This design was run with modified .lib files in place of the original ASAP7 PDK's. Gate delays, capacitances and power were changed (see the excerpt below), so these are not the results of the original ASAP7. The PDK's .lef, .gds and wire RC files are unchanged.

`src/rtl/booth_prod_accum.sv`:
```
// booth_prod_accum
// ----------------
// Multiply-accumulate back end for the 4-bit Booth multiplier. It sums a
// fixed-length batch of N_TERMS signed products into a wider two's-complement
// accumulator. Each batch total is then presented downstream, together with a
// sticky signed-overflow flag.
//
// Ports
//   clk         rising-edge system clock
//   rst_n       asynchronous active-low reset
//   clear       synchronous batch abort; wins over every other event
//   prod        signed product from the multiplier (PROD_W bits)
//   prod_valid  prod is valid this cycle
//   prod_ready  block accepts prod this cycle
//   sum         signed batch total (ACC_W bits)
//   sum_ovf     signed overflow occurred in the batch that produced sum
//   sum_valid   sum / sum_ovf are valid
//   sum_ready   downstream accepts sum
//   term_cnt    products accepted so far in the current batch
//   state_dbg   FSM state for observation (0 = ACCUM, 1 = DONE)
//
// Handshakes: a transfer happens on a rising edge where valid and ready are
// both high. A producer holds its data and valid stable until that edge.
// prod_ready depends only on the FSM state and clear, never on prod_valid.
// sum/sum_ovf/sum_valid hold until sum_ready is sampled high.

module booth_prod_accum #(
    parameter int PROD_W  = 8,
    parameter int ACC_W   = 12,
    parameter int N_TERMS = 4
) (
    input  logic              clk,
    input  logic              rst_n,
    input  logic              clear,
    input  logic [PROD_W-1:0] prod,
    input  logic              prod_valid,
    output logic              prod_ready,
    output logic [ACC_W-1:0]  sum,
    output logic              sum_ovf,
    output logic              sum_valid,
    input  logic              sum_ready,
    output logic [7:0]        term_cnt,
    output logic              state_dbg
);

    typedef enum logic {
        ACCUM = 1'b0,
        DONE  = 1'b1
    } state_t;

    localparam logic [7:0] LAST_CNT = 8'(N_TERMS - 1);

    state_t                    state_q;
    state_t                    state_d;
    logic signed [ACC_W-1:0]   acc;
    logic signed [ACC_W-1:0]   prod_ext;
    logic signed [ACC_W-1:0]   add_res;
    logic                      add_ovf;
    logic                      ovf_flag;
    logic                      accept;
    logic                      last_term;

    // Products are always two's complement; the size cast sign-extends.
    assign prod_ext = ACC_W'($signed(prod));
    assign add_res  = acc + prod_ext;

    // Overflow: both operands share a sign and the wrapped result does not.
    assign add_ovf = (acc[ACC_W-1] == prod_ext[ACC_W-1]) &&
                     (add_res[ACC_W-1] != acc[ACC_W-1]);

    assign prod_ready = (state_q == ACCUM) && !clear;
    assign accept     = prod_valid && prod_ready;
    assign last_term  = (term_cnt == LAST_CNT);
    assign state_dbg  = (state_q == DONE);

    always_comb begin
        state_d = state_q;
        case (state_q)
            ACCUM: if (accept && last_term) state_d = DONE;
            DONE:  if (sum_ready)           state_d = ACCUM;
            default:                        state_d = ACCUM;
        endcase
        if (clear) state_d = ACCUM;
    end

    always_ff @(posedge clk or negedge rst_n) begin
        if (!rst_n) begin
            state_q   <= ACCUM;
            acc       <= '0;
            term_cnt  <= '0;
            ovf_flag  <= 1'b0;
            sum       <= '0;
            sum_ovf   <= 1'b0;
            sum_valid <= 1'b0;
        end else begin
            state_q <= state_d;
            if (clear) begin
                // Abort: drop partial batch and any unconsumed total.
                acc       <= '0;
                term_cnt  <= '0;
                ovf_flag  <= 1'b0;
                sum_valid <= 1'b0;
            end else begin
                if (state_q == DONE && sum_ready) begin
                    sum_valid <= 1'b0;
                end
                if (accept) begin
                    if (last_term) begin
                        // Publish the total and start the next batch clean.
                        sum       <= add_res;
                        sum_ovf   <= ovf_flag | add_ovf;
                        sum_valid <= 1'b1;
                        acc       <= '0;
                        term_cnt  <= '0;
                        ovf_flag  <= 1'b0;
                    end else begin
                        acc      <= add_res;
                        term_cnt <= term_cnt + 8'd1;
                        ovf_flag <= ovf_flag | add_ovf;
                    end
                end
            end
        end
    end

endmodule

```
`config.mk`:
```
export PLATFORM = asap7
export DESIGN_NAME = booth_prod_accum
export DESIGN_NICKNAME = d
export VERILOG_FILES = /design/src/rtl/booth_prod_accum.sv
export SDC_FILE = /design/constraint.sdc
export NUM_CORES = 1
export LEC_CHECK = 0
export ABC_AREA = 1
export BC_NLDM_LIB_FILES = /design/modified/asap7sc7p5t_AO_RVT_FF_nldm_211120.lib /design/modified/asap7sc7p5t_INVBUF_RVT_FF_nldm_220122.lib /design/modified/asap7sc7p5t_OA_RVT_FF_nldm_211120.lib /design/modified/asap7sc7p5t_SIMPLE_RVT_FF_nldm_211120.lib /design/modified/asap7sc7p5t_SEQ_RVT_FF_nldm_220123.lib
export BUFFER_PORTS_ARGS = -buffer_cell BUFx2_ASAP7_75t_R
export CAP_MARGIN = 5
export CORE_UTILIZATION = 45
export CORNER = BC
export CTS_CLUSTER_DIAMETER = 30
export CTS_CLUSTER_SIZE = 12
export DETAILED_ROUTE_END_ITERATION = 12
export PLACE_DENSITY = 0.71
export SYNTH_ARGS = -nofsm -noshare
export SYNTH_HDL_FRONTEND = slang
export SYNTH_SLANG_ARGS = --single-unit
```
`constraint.sdc`:
```
# times in ps, capacitances in fF
create_clock -name clk -period 200 [get_ports clk]
set_clock_uncertainty 5 [all_clocks]
set_input_delay 40 -clock clk [delete_from_list [all_inputs] [get_ports clk]]
set_output_delay 40 -clock clk [all_outputs]
set_load 1 [all_outputs]
```
`asap7_excerpts/config.mk`:
```
# From asap7/config.mk (excerpt)
# The design's config.mk overrides what is set with ?=.
export DONT_USE_CELLS          = *x1p*_ASAP7* *xp*_ASAP7*
export DONT_USE_CELLS          += SDF* ICG*
export PLACE_DENSITY ?= 0.60
export MIN_ROUTING_LAYER       ?= M2
export MIN_CLK_ROUTING_LAYER   ?= M4
export MAX_ROUTING_LAYER       ?= M7
```
`asap7_excerpts/tech.lef`:
```
# From asap7/lef/asap7_tech_1x_201209.lef (excerpt)
LAYER M1
  TYPE ROUTING ;
  DIRECTION VERTICAL ;
  PITCH 0.036 ;
  WIDTH 0.018 ;
END M1
LAYER M2
  TYPE ROUTING ;
  DIRECTION HORIZONTAL ;
  WIDTH 0.018 ;
  PITCH 0.045 0.036 ;
END M2
LAYER M3
  TYPE ROUTING ;
  DIRECTION VERTICAL ;
  PITCH 0.036 ;
  WIDTH 0.018 ;
END M3
LAYER M4
  TYPE ROUTING ;
  DIRECTION HORIZONTAL ;
  PITCH 0.048 ;
  WIDTH 0.024 ;
END M4
LAYER M5
  TYPE ROUTING ;
  DIRECTION VERTICAL ;
  PITCH 0.048 ;
  WIDTH 0.024 ;
END M5
LAYER M6
  TYPE ROUTING ;
  DIRECTION HORIZONTAL ;
  PITCH 0.064 ;
  WIDTH 0.032 ;
END M6
LAYER M7
  TYPE ROUTING ;
  DIRECTION VERTICAL ;
  PITCH 0.064 ;
  WIDTH 0.032 ;
  TYPE ROUTING ;
  DIRECTION VERTICAL ;
END M7
# From asap7/lef/asap7sc7p5t_28_R_1x_220121a.lef (excerpt)
SITE asap7sc7p5t
  CLASS CORE ;
  SIZE 0.054 BY 0.270 ;
END asap7sc7p5t
```
`asap7_excerpts/setRC.tcl`:
```
# From asap7/setRC.tcl (excerpt)
# Resistance in kohm and capacitance in fF, per um of wire. Final timing uses extracted values instead.
set_layer_rc -layer M2 -resistance 4.62311E-02 -capacitance 1.84542E-01
set_layer_rc -layer M3 -resistance 3.63251E-02 -capacitance 1.53955E-01
set_layer_rc -layer M4 -resistance 2.03083E-02 -capacitance 1.89434E-01
set_layer_rc -layer M5 -resistance 1.93005E-02 -capacitance 1.71593E-01
set_layer_rc -layer M6 -resistance 1.18619E-02 -capacitance 1.76146E-01
set_layer_rc -layer M7 -resistance 1.25311E-02 -capacitance 1.47030E-01
set_wire_rc -signal -resistance 3.23151E-02 -capacitance 1.73323E-01
set_wire_rc -clock -resistance 5.13971E-02 -capacitance 1.44549E-01
```
`asap7_excerpts/modified/cells.lib`:
```
/* modified .lib (not the original values) */
/* An excerpt, not the whole library; the values are the modified ones that the flow read. It holds,
   for a selection of cell families, the type with the most total area after synthesis of the first
   run. Some cells of the worst setup path after synthesis of the first run are included. Some of
   that path's arcs have their delay table, with only the index points near the path's slews and
   loads. Where several tables fit an arc's edges, the slowest sets its delay; tables that set no
   delay on this path are left out. Further tables are examples, with their first few index points
   only. Units and nominal conditions, the same in each file, are given once. Other cells,
   attributes and tables are omitted. */
/* /design/modified/asap7sc7p5t_AO_RVT_FF_nldm_211120.lib (modified) */
library (asap7sc7p5t_AO_RVT_FF_nldm_211120) {
  delay_model : table_lookup;
  capacitive_load_unit (1,ff);
  leakage_power_unit : "1pW";
  time_unit : "1ps";
  voltage_unit : "1V";
  nom_voltage : 0.77;
  lu_table_template (delay_template_7x7_x1) {
    variable_1 : input_net_transition;
    variable_2 : total_output_net_capacitance;
  }
  cell (AOI21x1_ASAP7_75t_R) {
    area : 0.11664;
    leakage_power () {
      value : 106.646;
    }
    pin (Y) {
      direction : output;
      function : "(!A1 * !B) + (!A2 * !B)";
      max_capacitance : 23.04;
      timing () {
        related_pin : "A1";
        timing_sense : negative_unate;
        timing_type : combinational;
        cell_rise (delay_template_7x7_x1) {
          index_1 ("5, 10, 20");
          index_2 ("0.36, 0.72");
          values ( \
            "4.83419, 5.67354", \
            "5.59576, 6.52886", \
            "6.63772, 7.71213" \
          );
        }
      }
    }
    pin (A1) {
      direction : input;
      capacitance : 1.23979;
    }
    pin (A2) {
      direction : input;
      capacitance : 1.08977;
    }
    pin (B) {
      direction : input;
      capacitance : 1.24162;
    }
  }
}
/* /design/modified/asap7sc7p5t_INVBUF_RVT_FF_nldm_220122.lib (modified) */
library (asap7sc7p5t_INVBUF_RVT_FF_nldm_211120) {
  lu_table_template (delay_template_7x7_x1) {
    variable_1 : input_net_transition;
    variable_2 : total_output_net_capacitance;
  }
  power_lut_template (power_template_7x7_x1) {
    variable_1 : input_transition_time;
    variable_2 : total_output_net_capacitance;
  }
  cell (BUFx6f_ASAP7_75t_R) {
    area : 0.1458;
    leakage_power () {
      value : 258.321;
    }
    pin (Y) {
      direction : output;
      function : "A";
      max_capacitance : 184.32;
      timing () {
        related_pin : "A";
        timing_sense : positive_unate;
        timing_type : combinational;
        cell_rise (delay_template_7x7_x1) {
          index_1 ("5, 10, 20");
          index_2 ("2.88, 5.76, 11.52");
          values ( \
            "11.0678, 12.7495, 15.6576", \
            "12.6276, 14.3008, 17.1837", \
            "15.1375, 16.8301, 19.7255" \
          );
        }
      }
    }
    pin (A) {
      direction : input;
      capacitance : 1.37315;
    }
  }
  cell (INVx1_ASAP7_75t_R) {
    area : 0.04374;
    leakage_power () {
      value : 31.6377;
    }
    pin (Y) {
      direction : output;
      function : "!A";
      max_capacitance : 46.08;
      timing () {
        related_pin : "A";
        timing_sense : negative_unate;
        timing_type : combinational;
        cell_rise (delay_template_7x7_x1) {
          index_1 ("5, 10, 20, 40, 80");
          index_2 ("1.44, 2.88, 5.76");
          values ( \
            "4.33438, 6.67255, 11.2843", \
            "5.35117, 7.6788, 12.3146", \
            "7.04831, 9.80532, 14.4435", \
            "9.38558, 13.0788, 18.6712", \
            "12.682, 17.6052, 25.134" \
          );
        }
      }
      internal_power () {
        related_pin : "A";
        rise_power (power_template_7x7_x1) {
          index_1 ("5, 10, 20");
          index_2 ("0.72, 1.44");
          values ( \
            "0.248221, 0.255645", \
            "0.238994, 0.243462", \
            "0.242217, 0.243963" \
          );
        }
      }
    }
    pin (A) {
      direction : input;
      capacitance : 0.772599;
    }
  }
}
/* /design/modified/asap7sc7p5t_OA_RVT_FF_nldm_211120.lib (modified) */
library (asap7sc7p5t_OA_RVT_FF_nldm_211120) {
  lu_table_template (delay_template_7x7_x1) {
    variable_1 : input_net_transition;
    variable_2 : total_output_net_capacitance;
  }
  cell (OA21x2_ASAP7_75t_R) {
    area : 0.10206;
    leakage_power () {
      value : 175.222;
    }
    pin (Y) {
      direction : output;
      function : "(A1 * B) + (A2 * B)";
      max_capacitance : 92.16;
      timing () {
        related_pin : "A1";
        timing_sense : positive_unate;
        timing_type : combinational;
        cell_rise (delay_template_7x7_x1) {
          index_1 ("5, 10, 20");
          index_2 ("1.44, 2.88");
          values ( \
            "16.4113, 19.0666", \
            "17.9448, 20.6007", \
            "20.8849, 23.5135" \
          );
        }
      }
    }
    pin (A1) {
      direction : input;
      capacitance : 0.803864;
    }
    pin (A2) {
      direction : input;
      capacitance : 0.843037;
    }
    pin (B) {
      direction : input;
      capacitance : 0.827217;
    }
  }
}
/* /design/modified/asap7sc7p5t_SIMPLE_RVT_FF_nldm_211120.lib (modified) */
library (asap7sc7p5t_SIMPLE_RVT_FF_nldm_250407) {
  lu_table_template (delay_template_7x7) {
    variable_1 : input_net_transition;
    variable_2 : total_output_net_capacitance;
  }
  power_lut_template (power_template_7x7) {
    variable_1 : input_transition_time;
    variable_2 : total_output_net_capacitance;
  }
  cell (AND2x2_ASAP7_75t_R) {
    area : 0.08748;
    pin (Y) {
      direction : output;
      function : "(A * B)";
      max_capacitance : 92.16;
      timing () {
        related_pin : "A";
        timing_sense : positive_unate;
        timing_type : combinational;
        cell_rise (delay_template_7x7) {
          index_1 ("10, 20, 40");
          index_2 ("1.44, 2.88");
          values ( \
            "12.5106, 14.5169", \
            "13.9077, 15.9246", \
            "15.917, 17.9737" \
          );
        }
      }
    }
    pin (A) {
      direction : input;
      capacitance : 0.718219;
    }
    pin (B) {
      direction : input;
      capacitance : 0.732804;
    }
  }
  cell (AND3x1_ASAP7_75t_R) {
    area : 0.08748;
    cell_leakage_power : 107.041;
    leakage_power () {
      value : 107.041;
    }
    pin (Y) {
      direction : output;
      function : "(A * B * C)";
      max_capacitance : 46.08;
    }
    pin (A) {
      direction : input;
      capacitance : 0.829719;
    }
    pin (B) {
      direction : input;
      capacitance : 0.777808;
    }
    pin (C) {
      direction : input;
      capacitance : 0.81968;
    }
  }
  cell (FAx1_ASAP7_75t_R) {
    area : 0.20412;
    cell_leakage_power : 148.339;
    leakage_power () {
      value : 148.339;
    }
    pin (CON) {
      direction : output;
      function : "(!A * !B) + (!A * !CI) + (!B * !CI)";
      max_capacitance : 46.08;
      timing () {
        related_pin : "CI";
        timing_sense : negative_unate;
        timing_type : combinational;
        when : "(A * !B)";
        cell_fall (delay_template_7x7) {
          index_1 ("5, 10, 20");
          index_2 ("0.72, 1.44, 2.88, 5.76");
          values ( \
            "8.02212, 10.2415, 14.5845, 23.1669", \
            "9.08018, 11.3168, 15.6804, 24.2807", \
            "11.202, 13.5093, 17.8848, 26.5139" \
          );
        }
      }
    }
    pin (SN) {
      direction : output;
      function : "(A * B * !CI) + (A * !B * CI) + (!A * B * CI) + (!A * !B * !CI)";
      max_capacitance : 46.08;
    }
    pin (A) {
      direction : input;
      capacitance : 2.53367;
    }
    pin (B) {
      direction : input;
      capacitance : 2.78006;
    }
    pin (CI) {
      direction : input;
      capacitance : 2.0476;
    }
  }
  cell (NAND2x1_ASAP7_75t_R) {
    area : 0.08748;
    cell_leakage_power : 100.771;
    leakage_power () {
      value : 100.771;
    }
    pin (Y) {
      direction : output;
      function : "(!A) + (!B)";
      max_capacitance : 46.08;
      timing () {
        related_pin : "A";
        timing_sense : negative_unate;
        timing_type : combinational;
        cell_rise (delay_template_7x7) {
          index_1 ("5, 10");
          index_2 ("0.72, 1.44, 2.88");
          values ( \
            "6.1264, 7.70819, 10.7829", \
            "7.42124, 9.01248, 12.1082" \
          );
        }
      }
    }
    pin (A) {
      direction : input;
      capacitance : 1.40267;
    }
    pin (B) {
      direction : input;
      capacitance : 1.40471;
    }
  }
  cell (NOR2x1_ASAP7_75t_R) {
    area : 0.08748;
    cell_leakage_power : 62.3871;
    leakage_power () {
      value : 62.3871;
    }
    pin (Y) {
      direction : output;
      function : "(!A * !B)";
      max_capacitance : 46.08;
      timing () {
        related_pin : "B";
        timing_sense : negative_unate;
        timing_type : combinational;
        cell_rise (delay_template_7x7) {
          index_1 ("5, 10");
          index_2 ("0.72, 1.44, 2.88");
          values ( \
            "3.94221, 5.23735, 7.73527", \
            "4.85149, 6.22387, 8.74216" \
          );
        }
      }
      internal_power () {
        related_pin : "B";
        rise_power (power_template_7x7) {
          index_1 ("5, 10, 20");
          index_2 ("0.72, 1.44, 2.88");
          values ( \
            "0.938271, 0.959954, 0.977394", \
            "0.914163, 0.932145, 0.955843", \
            "0.909903, 0.919027, 0.93414" \
          );
        }
      }
    }
    pin (A) {
      direction : input;
      capacitance : 1.14391;
    }
    pin (B) {
      direction : input;
      capacitance : 1.1594;
    }
  }
  cell (OR2x6_ASAP7_75t_R) {
    area : 0.17496;
    cell_leakage_power : 559.98;
    leakage_power () {
      value : 559.98;
    }
    pin (Y) {
      direction : output;
      function : "(A) + (B)";
      max_capacitance : 184.32;
      timing () {
        related_pin : "A";
        timing_sense : positive_unate;
        timing_type : combinational;
        cell_fall (delay_template_7x7) {
          index_1 ("5, 10, 20, 40");
          index_2 ("2.88, 5.76");
          values ( \
            "15.5499, 17.289", \
            "16.8488, 18.5837", \
            "19.5388, 21.2614", \
            "24.0763, 25.8465" \
          );
        }
      }
    }
    pin (A) {
      direction : input;
      capacitance : 1.202;
    }
    pin (B) {
      direction : input;
      capacitance : 1.19687;
    }
  }
  cell (TIEHIx1_ASAP7_75t_R) {
    area : 0.04374;
    cell_leakage_power : 1.59132;
    leakage_power () {
      value : 1.59132;
    }
    pin (H) {
      direction : output;
      function : "1";
    }
  }
  cell (XNOR2x2_ASAP7_75t_R) {
    area : 0.16038;
    cell_leakage_power : 297.924;
    leakage_power () {
      value : 297.924;
    }
    pin (Y) {
      direction : output;
      function : "(A * B) + (!A * !B)";
      max_capacitance : 92.16;
      timing () {
        related_pin : "A";
        timing_sense : non_unate;
        timing_type : combinational;
        cell_rise (delay_template_7x7) {
          index_1 ("5, 10, 20");
          index_2 ("1.44, 2.88, 5.76");
          values ( \
            "17.625, 19.5523, 23.0125", \
            "18.6071, 20.539, 23.9957", \
            "20.326, 22.2554, 25.721" \
          );
        }
      }
    }
    pin (A) {
      direction : input;
      capacitance : 1.51514;
    }
    pin (B) {
      direction : input;
      capacitance : 1.42008;
    }
  }
}
/* /design/modified/asap7sc7p5t_SEQ_RVT_FF_nldm_220123.lib (modified) */
library (asap7sc7p5t_SEQ_RVT_FF_nldm_220123) {
  lu_table_template (delay_template_7x7) {
    variable_1 : input_net_transition;
    variable_2 : total_output_net_capacitance;
  }
  power_lut_template (passive_power_template_7x1) {
    variable_1 : input_transition_time;
  }
  cell (DFFASRHQNx1_ASAP7_75t_R) {
    area : 0.37908;
    leakage_power () {
      value : 367.995;
    }
    pin (QN) {
      direction : output;
      function : "IQN";
      max_capacitance : 46.08;
      timing () {
        related_pin : "CLK";
        timing_sense : non_unate;
        timing_type : rising_edge;
        cell_fall (delay_template_7x7) {
          index_1 ("5, 10");
          index_2 ("0.72, 1.44, 2.88");
          values ( \
            "35.792, 39.6319, 45.8215", \
            "37.2935, 41.1383, 47.3286" \
          );
        }
      }
    }
    pin (CLK) {
      direction : input;
      capacitance : 0.578625;
      internal_power () {
        when : "(!D * !RESETN * !SETN * !QN)";
        rise_power (passive_power_template_7x1) {
          index_1 ("5, 10");
          values ( \
            "0.337845, 0.332957" \
          );
        }
      }
    }
    pin (D) {
      direction : input;
      capacitance : 0.716943;
    }
    pin (RESETN) {
      direction : input;
      capacitance : 0.923345;
    }
    pin (SETN) {
      direction : input;
      capacitance : 1.33913;
    }
    ff (IQN,IQNN) {
      clear : "!SETN";
      clocked_on : "CLK";
      next_state : "!D";
      preset : "!RESETN";
    }
  }
}
```
(results with the modified .lib)
* Word level (Yosys, flattened, before mapping)
Cells that the tools add are included.
** Storage, ports and cells
- Register bits after elaboration :: 36
- Bits of input ports :: 13
- Output and inout bits :: 24
** Cells by class
- Add/sub/neg operators :: 2
- Equality and inequality tests :: 3
- Multiplexer cells :: 17
- Bitwise operators :: 3
- Reduce and logical (&&, ||, !) cells :: 8
** Operator list (count)
- $mux 12 :: 3
- $mux 8 :: 3
- $add 12x8->12 :: 1
- $mux 1 :: 10
- $add 8x1->8 const B :: 1
- $eq 8x2->1 const B :: 1
- $logic_and 1x1->1 :: 5
- $reduce_and 3->1 :: 1
- $not 1->1 :: 2
- $pmux 1 s2 :: 1
- $reduce_bool 2->1 :: 1
- $eq 1x1->1 :: 1
- $logic_not 1->1 :: 1
- $ne 1x1->1 :: 1
- $or 1x1->1 :: 1

* Logic depth before layout (Yosys ltp)
Gate-level depths: netlist of the first run.
- Depth after elaboration :: 7
- Mapped depth :: 15
- Gate-level depth less buffers :: 15

* Worst setup path after synthesis of the first run
Ideal clock, no wire load.
- Kind :: reg-to-reg
- Start :: register acc[0]
- End :: register sum[11]
- Setup time :: 14.3 ps
- Arrival :: 186.1 ps
- Required time :: 180.7 ps
- Slack :: -5.4 ps
- Cell stages (with the launch flop) :: 15
- Path buffers :: 0
- Period minus slack after synthesis :: 205.4 ps
- Cell sequence :: DFFASRHQNx1 > INVx1 > AND2x2 > FAx1 > INVx1 > FAx1 > INVx1 > AND3x1 > NAND2x1 > OR2x6 > NAND2x1 > NOR2x1 > NOR2x1 > NOR2x1 > NOR2x1
** On the way
- Cells in the longest elaborated chain, start to end :: 1
** Ends and longest elaborated chain
- from (decl) :: RTL line 55 : logic signed [ACC_W-1:0] acc;
- from (signal assigned) :: RTL line 117 : acc <= add_res;
- $add 12x8->12 :: RTL line 65 : assign add_res = acc + prod_ext;
- to (signal assigned) :: RTL line 110 : sum <= add_res;
- to (decl) :: RTL line 38 : output logic [ACC_W-1:0] sum,
No other way between the ends.
A chain may end at the register's enable or synchronous reset.

* Worst setup path after layout of the first run
- Start :: register acc[0]
- End :: register sum_ovf
** On the way
- Cells in the longest elaborated chain, start to end :: 4
** Ends and longest elaborated chain
- $add 12x8->12 :: RTL line 65
- $ne 1x1->1 :: RTL line 69 : (add_res[ACC_W-1] != acc[ACC_W-1]);
- $logic_and 1x1->1 :: RTL line 68 : assign add_ovf = (acc[ACC_W-1] == prod_ext[ACC_W-1]) &&
- $or 1x1->1 :: RTL line 111 : sum_ovf <= ovf_flag | add_ovf;
- to (signal assigned) :: RTL line 111
- to (decl) :: RTL line 39 : output logic sum_ovf,
No other way between the ends.

* Cells and area after synthesis of the first run, for the excerpt's cell types
** Instances and area
- DFFASRHQNx1 :: count 36, total area 13.647 µm²
- NOR2x1 :: count 55, total area 4.811 µm²
- INVx1 :: count 71, total area 3.106 µm²
- AOI21x1 :: count 17, total area 1.983 µm²
- XNOR2x2 :: count 6, total area 0.962 µm²
- AND3x1 :: count 9, total area 0.787 µm²
- BUFx6f :: count 5, total area 0.729 µm²
- NAND2x1 :: count 7, total area 0.612 µm²
- OA21x2 :: count 6, total area 0.612 µm²
- AND2x2 :: count 5, total area 0.437 µm²
- FAx1 :: count 2, total area 0.408 µm²
- OR2x6 :: count 1, total area 0.175 µm²
- TIEHIx1 :: count 1, total area 0.044 µm²
- types not in the excerpt (18) :: count 51, total area 6.984 µm²
- all cells :: count 272, total area 35.298 µm²

* Worst setup path after synthesis of the first run, arc by arc
Ideal clock, no wire load.
** Start of the path
- Kind :: reg-to-reg
- Launch clock arrival :: 0.0 ps
** Arc by arc
- DFFASRHQNx1 :: pins CLK to QN, transitions rise to fall, slew at the input 0.0 ps, output load 2.29 fF, cell delay 41.8 ps
- INVx1 :: pins A to Y, transitions fall to rise, slew at the input 23.2 ps, output load 1.82 fF, cell delay 8.2 ps
- AND2x2 :: pins A to Y, transitions rise to rise, slew at the input 10.2 ps, output load 2.04 fF, cell delay 13.4 ps
- FAx1 :: pins CI to CON, transitions rise to fall, slew at the input 8.1 ps, output load 3.16 fF, cell delay 16.1 ps
- INVx1 :: pins A to Y, transitions fall to rise, slew at the input 28.4 ps, output load 2.04 fF, cell delay 9.4 ps
- FAx1 :: pins CI to CON, transitions rise to fall, slew at the input 11.7 ps, output load 0.77 fF, cell delay 9.6 ps
- INVx1 :: pins A to Y, transitions fall to rise, slew at the input 14.2 ps, output load 2.33 fF, cell delay 7.6 ps
- AND3x1 :: pins C to Y, transitions rise to rise, slew at the input 10.5 ps, output load 2.56 fF, cell delay 19.1 ps
- NAND2x1 :: pins B to Y, transitions rise to fall, slew at the input 15.7 ps, output load 3.80 fF, cell delay 11.5 ps
- OR2x6 :: pins A to Y, transitions fall to fall, slew at the input 16.7 ps, output load 3.84 fF, cell delay 19.2 ps
- NAND2x1 :: pins A to Y, transitions fall to rise, slew at the input 7.7 ps, output load 1.16 fF, cell delay 7.8 ps
- NOR2x1 :: pins B to Y, transitions rise to fall, slew at the input 9.8 ps, output load 1.16 fF, cell delay 5.4 ps
- NOR2x1 :: pins B to Y, transitions fall to rise, slew at the input 6.9 ps, output load 2.25 fF, cell delay 7.0 ps
- NOR2x1 :: pins B to Y, transitions rise to fall, slew at the input 10.9 ps, output load 1.16 fF, cell delay 5.6 ps
- NOR2x1 :: pins B to Y, transitions fall to rise, slew at the input 7.4 ps, output load 0.72 fF, cell delay 4.4 ps
** End of the path
- Arrival :: 186.1 ps
- Required time :: 180.7 ps
- Slack :: -5.4 ps

(results with the modified .lib)
==> results of run 1 <==
[worst max-delay path: stages (launching register included)]
cell	delay, ps
DFFASRHQNx1	46
INVx1	6
AND2x2	13
FAx1	14
INVx1	8
FAx1	11
INVx1	7
AND3x4	18
NAND2x2	10
AOI21x1	8
BUFx3	15
NOR3x1	6
NOR3x1	9
AOI21x1	8
[area by class of cell]
class                           instances  area [sq um]  area share
Tap cell                               64         1.866     0.04411
Inverter                               72         3.193     0.07547
Tie cell                               36         1.575     0.03722
Timing Repair Buffer                   50         3.907     0.09235
Multi-Input combinational cell        156         17.54      0.4145
Clock buffer                            5        0.3645    0.008615
Clock inverter                          3        0.2187    0.005169
Sequential cell                        36         13.65      0.3225
[layer usage]
| layer | track usage | up-vias | routed length, microns |
|---|---|---|---|
| M7 | 0 | - | 0 |
| M6 | 0 | 0 | 0 |
| M5 | 0.02986 | 0 | 31 |
| M4 | 0.01839 | 31 | 42 |
| M3 | 0.1204 | 107 | 282 |
| M2 | 0.1389 | 1268 | 226 |
| M1 | - | 944 | - |
[report_power, final]
group | internal [mW] | total (mW) | switching, mW
logic | 0.285 | 0.545 | 0.260
clock network | 0.0572 | 0.168 | 0.110
registers | 0.280 | 0.318 | 0.0379
[placed cells by master (no fill, tap or decap)]
cell / count
AND2x2: 5
AND2x4: 1
AND3x1: 8
AND3x4: 2
AND5x2: 1
AO21x1: 12
AO21x2: 1
AO32x1: 2
AOI21x1: 17
AOI22x1: 11
BUFx2: 41
BUFx3: 13
BUFx6f: 1
DFFASRHQNx1: 36
FAx1: 2
INVx1: 71
INVx2: 1
INVx3: 1
INVx4: 2
MAJx2: 2
NAND2x1: 5
NAND2x2: 3
NAND3x1: 1
NOR2x1: 55
NOR2x2: 3
NOR3x1: 3
OA21x2: 6
OR2x2: 1
OR2x6: 1
TIEHIx1: 36
XNOR2x1: 2
XNOR2x2: 6
XOR2x2: 6
[metrics by stage]
step	std cells	TNS, ps	utilization
3_5_place_dp	412	-31.21	0.5441
5_1_grt	422	-8.914	0.5564
4_1_cts	420	0	0.5527
3_3_place_gp	412	-17.20	0.5441
6_report	422	0	0.5564
2_1_floorplan	307	-19.99	-
[registers in the layout (all words and copies together) (netlist names)]
signal	count
sum_ovf	1
acc	12
sum	12
state_dbg	1
term_cnt	8
ovf_flag	1
sum_valid	1
[cell families after synthesis]
logic type	count (synthesis)	synth area share
buffers and inverters	79	0.1219
AND/OR/NAND/NOR	89	0.2487
XOR/XNOR	14	0.06444
AO/OA/AOI/OAI	49	0.1582
flip-flops	36	0.3866
other	1	0.001239
adder cells (fa/ha/maj)	4	0.01900
[worst paths after layout]
check	start	endpoint	cells after the start
worst max-delay path	acc[0]	sum_ovf	13
worst min-delay path	prod_valid	term_cnt[5]	2
worst max register to register	acc[0]	sum_ovf	13
worst min register to register	sum_ovf	sum_ovf	3
max in group asynchronous	rst_n	acc[10]	1
min in group asynchronous	rst_n	term_cnt[5]	1
[what timing repair did]
action | 4_1_cts | 5_1_grt
pin swaps | 2 | 10
gates resized for setup | 2 | 1
setup buffers | 0 | 2
setup endpoints to repair | 3 | 9
==> impl_metrics.ini, run 1 <==
[sta]
hold_slack_ps = 7.878
slew-limit-headroom = 0.5806
setup_violations = 0
finalHoldViolCount = 0
fin_crit_ps = 196.2
worst_slew_pin_slew_ps = 134.2
timing.final.max_slew_violations = 0
timing.final.ws_setup_ps = 3.845
rsz0062_at_grt = yes
max_freq_ghz = 5.098
period_share = 0.9808

[clocking]
root_buffer = BUFx2
hold_buffers = 0
path_clk_slew_ps = 28
cts_max_level = 2
cts_sinks = 36
clk_latency_ps = 41
cts_tree = built
cts_buffer_depth = 2
numCtsBuffers = 5

[critical_path]
critPathArrivalTime_ps = 220
r2r_slack_ps = 4
worstSetupPathType = flip-flop to flip-flop
cp-start-kind = flip-flop
cp-end-kind = flip-flop
crit_fanout = 3
cp.required_ps = 223

[placement]
hpwlAfterDp_microns = 462.1
pre_cts_slack_ps = -5.606
routabilityCongestion = 0.5412
port_buffers = 36
place_area_sq_um = 41.38

[yosys]
synth_area_sq_um = 35.30
yosysMostFrequentCell = INVx1
ys_top_cells_by_count = INVx1, NOR2x1, DFFASRHQNx1, AOI21x1, AO21x1
synth_top_area_cell = DFFASRHQNx1
synthCells = 272
synth_top_flop_cell = DFFASRHQNx1
async_flop_share = 1.000
synthTopCellsByArea = DFFASRHQNx1, NOR2x1, INVx1, AOI21x1, AOI22x1
synth_top_area_share = 0.3866
ys_ff_latch = 36
ys_warn_count = 1
yosysUniqueCellTypes = 31
yosysSeqAreaShare = 0.3866
avgSynthCellArea_sq_um = 0.1298

[die]
fp.coreArea_sq_um = 76.05
rows = 32
boundaryPins = 37
start_util = 0.4641
die_y_microns = 10.86
design.die.area_sq_um = 117.9
die_w_microns = 10.86

[final_layout]
area_growth_pct = 19.87
num_antenna_cells = 0
drive_gt1_frac = 0.2709
fill_cells = 434
design_area_sq_um = 42.31
nets = 372

[pwr]
p_per_area_mw_per_mm2 = 24350
p_leak_nw = 31.40
p_total_mw = 1.030
ir_drop_v = 0.005636

[global_route]
first_global_vias = 2280
grt_pass1_wl_microns = 978
grt_max_degree = 37
grt_util_all_layers = 0.06263
grt-ovfl-total = 0

[run_status]
run_status = completed

[route]
routed-via-count = 2350
wl_per_cell_microns = 1.379
drc = 0
firstDrtPassIters = 2
via_per_inst = 5.569
wl_microns = 582
drtIter0Drc = 46
detail-route-antenna-nets = 0

[hold_path]
worstHoldPathType = input pin to flip-flop

[run]
cap_violations = 0
(Power assumes the default switching activity.)
==> run 2, diff against run 1 <==
--- a/config.mk
+++ b/config.mk
@@ -9,6 +9,7 @@
 export BC_NLDM_LIB_FILES = /design/modified/asap7sc7p5t_AO_RVT_FF_nldm_211120.lib /design/modified/asap7sc7p5t_INVBUF_RVT_FF_nldm_220122.lib /design/modified/asap7sc7p5t_OA_RVT_FF_nldm_211120.lib /design/modified/asap7sc7p5t_SIMPLE_RVT_FF_nldm_211120.lib /design/modified/asap7sc7p5t_SEQ_RVT_FF_nldm_220123.lib
 export BUFFER_PORTS_ARGS = -buffer_cell BUFx2_ASAP7_75t_R
 export CAP_MARGIN = 5
+export CORE_ASPECT_RATIO = 1.1
 export CORE_UTILIZATION = 45
 export CORNER = BC
 export CTS_CLUSTER_DIAMETER = 30
(results with the modified .lib)
==> impl_metrics.ini, run 2 (same netlist as run 1, synthesis figures left out) <==
[clocking]
cts_max_level = 2
cts_sinks = 36
numCtsBuffers = 5
clk_latency_ps = 40
root_buffer = BUFx2
path_clk_slew_ps = 27
cts_tree = built
cts_buffer_depth = 2

[route]
drtIter0Drc = 18
firstDrtPassIters = 3
wl_m3_microns = 292
m2_length_microns = 221
drc = 0
routed-via-count = 2336
wl_per_cell_microns = 1.340
wl_m4_microns = 31
via_per_inst = 5.471
detail-route-antenna-nets = 0
wl_microns = 572

[sta]
rsz0062_at_grt = yes
max_freq_ghz = 4.993
fin_setup_tns_ps = -0.2971
period_share = 1.001
slew-limit-headroom = 0.5898
worst_slew_pin_slew_ps = 131.3
finalHoldViolCount = 0
setup_violations = 1
fin_crit_ps = 200.3
timing.final.ws_setup_ps = -0.2971
timing.final.max_slew_violations = 0
hold_slack_ps = 7.666

[pwr]
ir_drop_v = 0.004768
p_per_area_mw_per_mm2 = 24230
switching_share = 0.3873
clockPowerShare = 0.170
power.switching_mw = 0.3981
p_comb_frac = 0.520
p_leak_nw = 31.42
internal_power_mw = 0.6297
seq_power_share = 0.309

[critical_path]
slowest_stage = DFFASRHQNx1
path_buf_inv = 3
cp.required_ps = 222
slowest_delay_ps = 46
timing.critical_path.mode_cell = NOR2x1
cp_top_family = simple AND/OR/NAND/NOR gates
critPathArrivalTime_ps = 223
crit_fanout = 3
cp-start-kind = flip-flop
cp-end-kind = flip-flop
worstSetupPathType = flip-flop to flip-flop
cp_cell_sequence = INVx1 -> AND2x2 -> FAx1 -> INVx1 -> FAx1 -> INVx1 -> AND3x2 -> NAND2x2 -> OR2x6 -> NAND2x2 -> NOR2x1 -> NOR2x1 -> NOR2x1 -> NOR2x1

[final_layout]
fill_cells = 434
final_util = 0.5520
reg.largest.list = acc: 12 flops, sum: 12 flops, term_cnt: 8 flops
drive_gt1_frac = 0.2730
final_cell_mix = INVx1, NOR2x1, BUFx2
nets = 373
num_antenna_cells = 0
layout_commonest_cell = INVx1
area_growth_pct = 20.16

[die]
rows = 34
die_w_microns = 10.44
fp.coreArea_sq_um = 76.84
start_util = 0.4594
die_y_microns = 11.29
boundaryPins = 37
design.die.area_sq_um = 117.9

[run]
cap_violations = 0

[global_route]
grt-ovfl-total = 0
grt_util_all_layers = 0.06556
top_usage_layer = M3
grt_use_m2 = 0.1382
grt_max_degree = 37
grt_util_m4 = 0.01540
use_m3 = 0.1394
grt_pass1_wl_mm = 1.000
first_global_vias = 2301

[placement]
port_buffers = 36
routabilityCongestion = 0.5409
hpwlAfterDp_microns = 470.8

[run_status]
run_status = finished with violations
failed_checks = setup timing

[hold_path]
worstHoldPathType = input pin to flip-flop
-- run 2: cell types whose count changed in the layout (fill, tap and decap cells not counted) --
cell / before / now
BUFx2: 41 / 42
INVx3: 1 / 0
INVx2: 1 / 0
AND3x2: 0 / 1
BUFx6f: 1 / 0
BUFx3: 13 / 15
BUFx4f: 0 / 1
AND3x4: 2 / 1
-- run 2: through the flow --
step	std cells	setup WS, ps	cell area [sq um]	total power [mW]
5_1_grt	427	-8.735	42.41	1.066
3_5_place_dp	417	-5.451	41.52	0.8570
6_report	427	-0.2971	42.41	1.028
4_1_cts	426	-2.055	42.33	1.033
2_1_floorplan	307	-4.747	36.89	0.7497
3_3_place_gp	417	-2.693	41.52	0.8534
-- run 2: repair_timing --
| action | CTS | global route |
|---|---|---|
| pin swaps | 2 | 5 |
| setup buffers | 1 | 1 |
| setup endpoints to repair | 7 | 15 |
| resized for setup | 2 | 0 |
| hold buffers | 0 | 0 |
-- run 2: worst paths after layout --
check                                 from           to  slack (ps)  depth (start not counted)
worst max-delay path                acc[0]      sum[11]        -0.3                         14
worst min register to register     sum_ovf      sum_ovf          35                          3
worst max register to register      acc[0]      sum[11]        -0.3                         14
min in group asynchronous            rst_n       acc[8]          16                          1
max in group asynchronous            rst_n  term_cnt[7]         147                          1
worst min-delay path            prod_valid  term_cnt[5]           8                          2
-- run 2: cell type report --
| cell class | instances | area (sq um) | area share |
|---|---|---|---|
| clock buffers | 7 | 0.5540 | 0.01306 |
| well taps | 68 | 1.983 | 0.04675 |
| clock inverters | 1 | 0.08748 | 0.002063 |
| flip-flops and latches | 36 | 13.65 | 0.3218 |
| repair buffers | 51 | 3.937 | 0.09282 |
| inverters | 72 | 3.193 | 0.07528 |
| tie cells | 36 | 1.575 | 0.03713 |
| multi-input cells | 156 | 17.44 | 0.4111 |
-- run 2: per-layer routing --
layer / part of all wire / vias up
M3: 0.51 / 87
M6: 0 / 0
M2: 0.39 / 1273
M7: 0 / -
M4: 0.054 / 29
M5: 0.049 / 0
M1: - / 947
-- run 2: power groups by stage --
stage               combinational [mW]  sequential [mW]  clock (mW)
floorplan                        0.428            0.322           0
global placement                 0.529            0.324           0
detailed placement               0.532            0.325           0
CTS                              0.537            0.318       0.179
global route                     0.559            0.321       0.186
finish                           0.535            0.318       0.175
==> run 3, diff against run 2 <==
==> constraint.sdc (replaced) <==
# times in ps, capacitances in fF
create_clock -name clk -period 200 [get_ports clk]
set_clock_uncertainty 5 [all_clocks]
set_input_delay 10 -clock clk [delete_from_list [all_inputs] [get_ports clk]]
set_output_delay 10 -clock clk [all_outputs]
set_load 1 [all_outputs]
(results with the modified .lib)
==> impl_metrics.ini, run 3 (same netlist as run 1, synthesis figures left out) <==
[run_status]
run_status = completed

[final_layout]
reg.largest.list = acc: 12 flops, sum: 12 flops, term_cnt: 8 flops
final_util = 0.5649
seq_area_sq_um = 13.65
final_cell_mix = INVx1, BUFx2, NOR2x1
nets = 386
fill_cells = 427
multi_input_area_sq_um = 17.54
design_area_sq_um = 43.40
num_antenna_cells = 0
area_growth_pct = 22.97
drive_gt1_frac = 0.2984
final_cells = 440
layout_commonest_cell = INVx1

[pwr]
p_leak_nw = 31.93
power.switching_mw = 0.4088
p_comb_frac = 0.521
switching_share = 0.3928
seq_power_share = 0.305
internal_power_mw = 0.6319
p_per_area_mw_per_mm2 = 23980
p_total_mw = 1.041
clockPowerShare = 0.175
ir_drop_v = 0.005281

[placement]
pre_cts_slack_ps = 1.086
placed_cells = 411
hpwlAfterDp_microns = 457.9
place_area_sq_um = 41.00
port_buffers = 36
routabilityCongestion = 0.5383

[die]
design.die.area_sq_um = 117.9
boundaryPins = 37
start_util = 0.4594
fp.coreArea_sq_um = 76.84
die_w_microns = 10.44
die_y_microns = 11.29
rows = 34

[clocking]
clk_latency_ps = 40
root_buffer = BUFx2
cts_max_level = 2
numCtsBuffers = 5
cts_tree = built
cts_sinks = 36
cts_buffer_depth = 2
path_clk_slew_ps = 30

[global_route]
grt-ovfl-total = 0
grt_pass1_wl_mm = 1.045
grt_max_degree = 32
grt_util_all_layers = 0.06806
first_global_vias = 2375

[sta]
period_share = 0.9917
max_freq_ghz = 5.042
finalHoldViolCount = 0
slew-limit-headroom = 0.6441
rsz0062_at_grt = yes
fin_crit_ps = 198.3
timing.final.ws_setup_ps = 1.669
timing.final.max_slew_violations = 0
worst_slew_pin_slew_ps = 113.9
setup_violations = 0

[route]
via_per_inst = 5.361
wl_microns = 597
wl_per_cell_microns = 1.357
drc = 0
firstDrtPassIters = 3
routed-via-count = 2359
detail-route-antenna-nets = 0
drtIter0Drc = 17

[run]
cap_violations = 0

[critical_path]
cp_cell_sequence = INVx1 -> AND2x2 -> FAx1 -> BUFx3 -> NOR2x1 -> NOR2x1 -> AOI21x1 -> AOI21x1 -> NOR2x1 -> NOR2x1 -> NOR2x1 -> NOR2x1 -> NOR2x1 -> NOR2x1 -> AOI21x1 -> INVx1
slowest_delay_ps = 46
critPathArrivalTime_ps = 222
cp.required_ps = 224
cp-start-kind = flip-flop
worstSetupPathType = flip-flop to flip-flop
cp-end-kind = flip-flop
slowest_stage = DFFASRHQNx1
cp_top_family = simple AND/OR/NAND/NOR gates
timing.critical_path.mode_cell = NOR2x1
crit_fanout = 2
path_buf_inv = 3

[hold_path]
worstHoldPathType = input pin to flip-flop
## run 3: final timing paths
path	endpoint	slack (ps)	from	depth (start not counted)
worst max-delay path	acc[10]	2	acc[0]	16
worst min-delay path	acc[1]	3	prod[1]	6
worst max register to register	acc[10]	2	acc[0]	16
worst min register to register	sum_ovf	36	sum_ovf	3
max in group asynchronous	acc[5]	130	rst_n	4
min in group asynchronous	acc[4]	5	rst_n	3
## run 3: area by class of cell
type                            instances  share of cell area
Multi-Input combinational cell        156              0.4041
Sequential cell                        36              0.3144
Timing Repair Buffer                   64              0.1108
Inverter                               72             0.07356
Tap cell                               68             0.04568
Tie cell                               36             0.03628
Clock buffer                            6             0.01108
Clock inverter                          2            0.004031
## run 3: metal layers
layer  share of wire  wire length [microns]  vias to the layer above  global-route usage
M1                 -                      -                      973                   -
M5             0.040                     24                        0             0.02384
M3              0.52                    309                       95              0.1464
M2              0.38                    228                     1261              0.1429
M7                 0                      0                        -                   0
M6                 0                      0                        0                   0
M4             0.057                     34                       30             0.01780
## run 3: repair_timing
item                       in CTS  in global routing
hold endpoints to repair       53                  0
hold buffers                   18                  0
pin swaps                       5                  6
setup endpoints to repair       8                 10
gates resized for setup         3                  0
setup buffers                   2                  1
## run 3: worst register-to-register path, stage delays in order (launching register included)
cell and delay, ps:
DFFASRHQNx1 46, INVx1 6, AND2x2 13, FAx1 14, BUFx3 17, NOR2x1 7
NOR2x1 5, AOI21x1 8, AOI21x1 10, NOR2x1 6, NOR2x1 8, NOR2x1 9
NOR2x1 6, NOR2x1 5, NOR2x1 8, AOI21x1 7, INVx1 5
## run 3: power by group through the flow
stage	Combinational [mW]	Clock [mW]	Sequential (mW)
6_report	0.542	0.182	0.317
2_1_floorplan	0.428	0	0.322
4_1_cts	0.544	0.184	0.318
3_5_place_dp	0.525	0	0.325
5_1_grt	0.567	0.193	0.321
3_3_place_gp	0.522	0	0.324
## run 3: through the flow
stage                     setup TNS [ps]  hold slack, ps
after floorplan                   -19.99          -11.57
after global placement                 0           22.67
after detailed placement               0           22.39
after CTS                              0           2.068
after global routing              -26.64           3.256
final                                  0           3.484
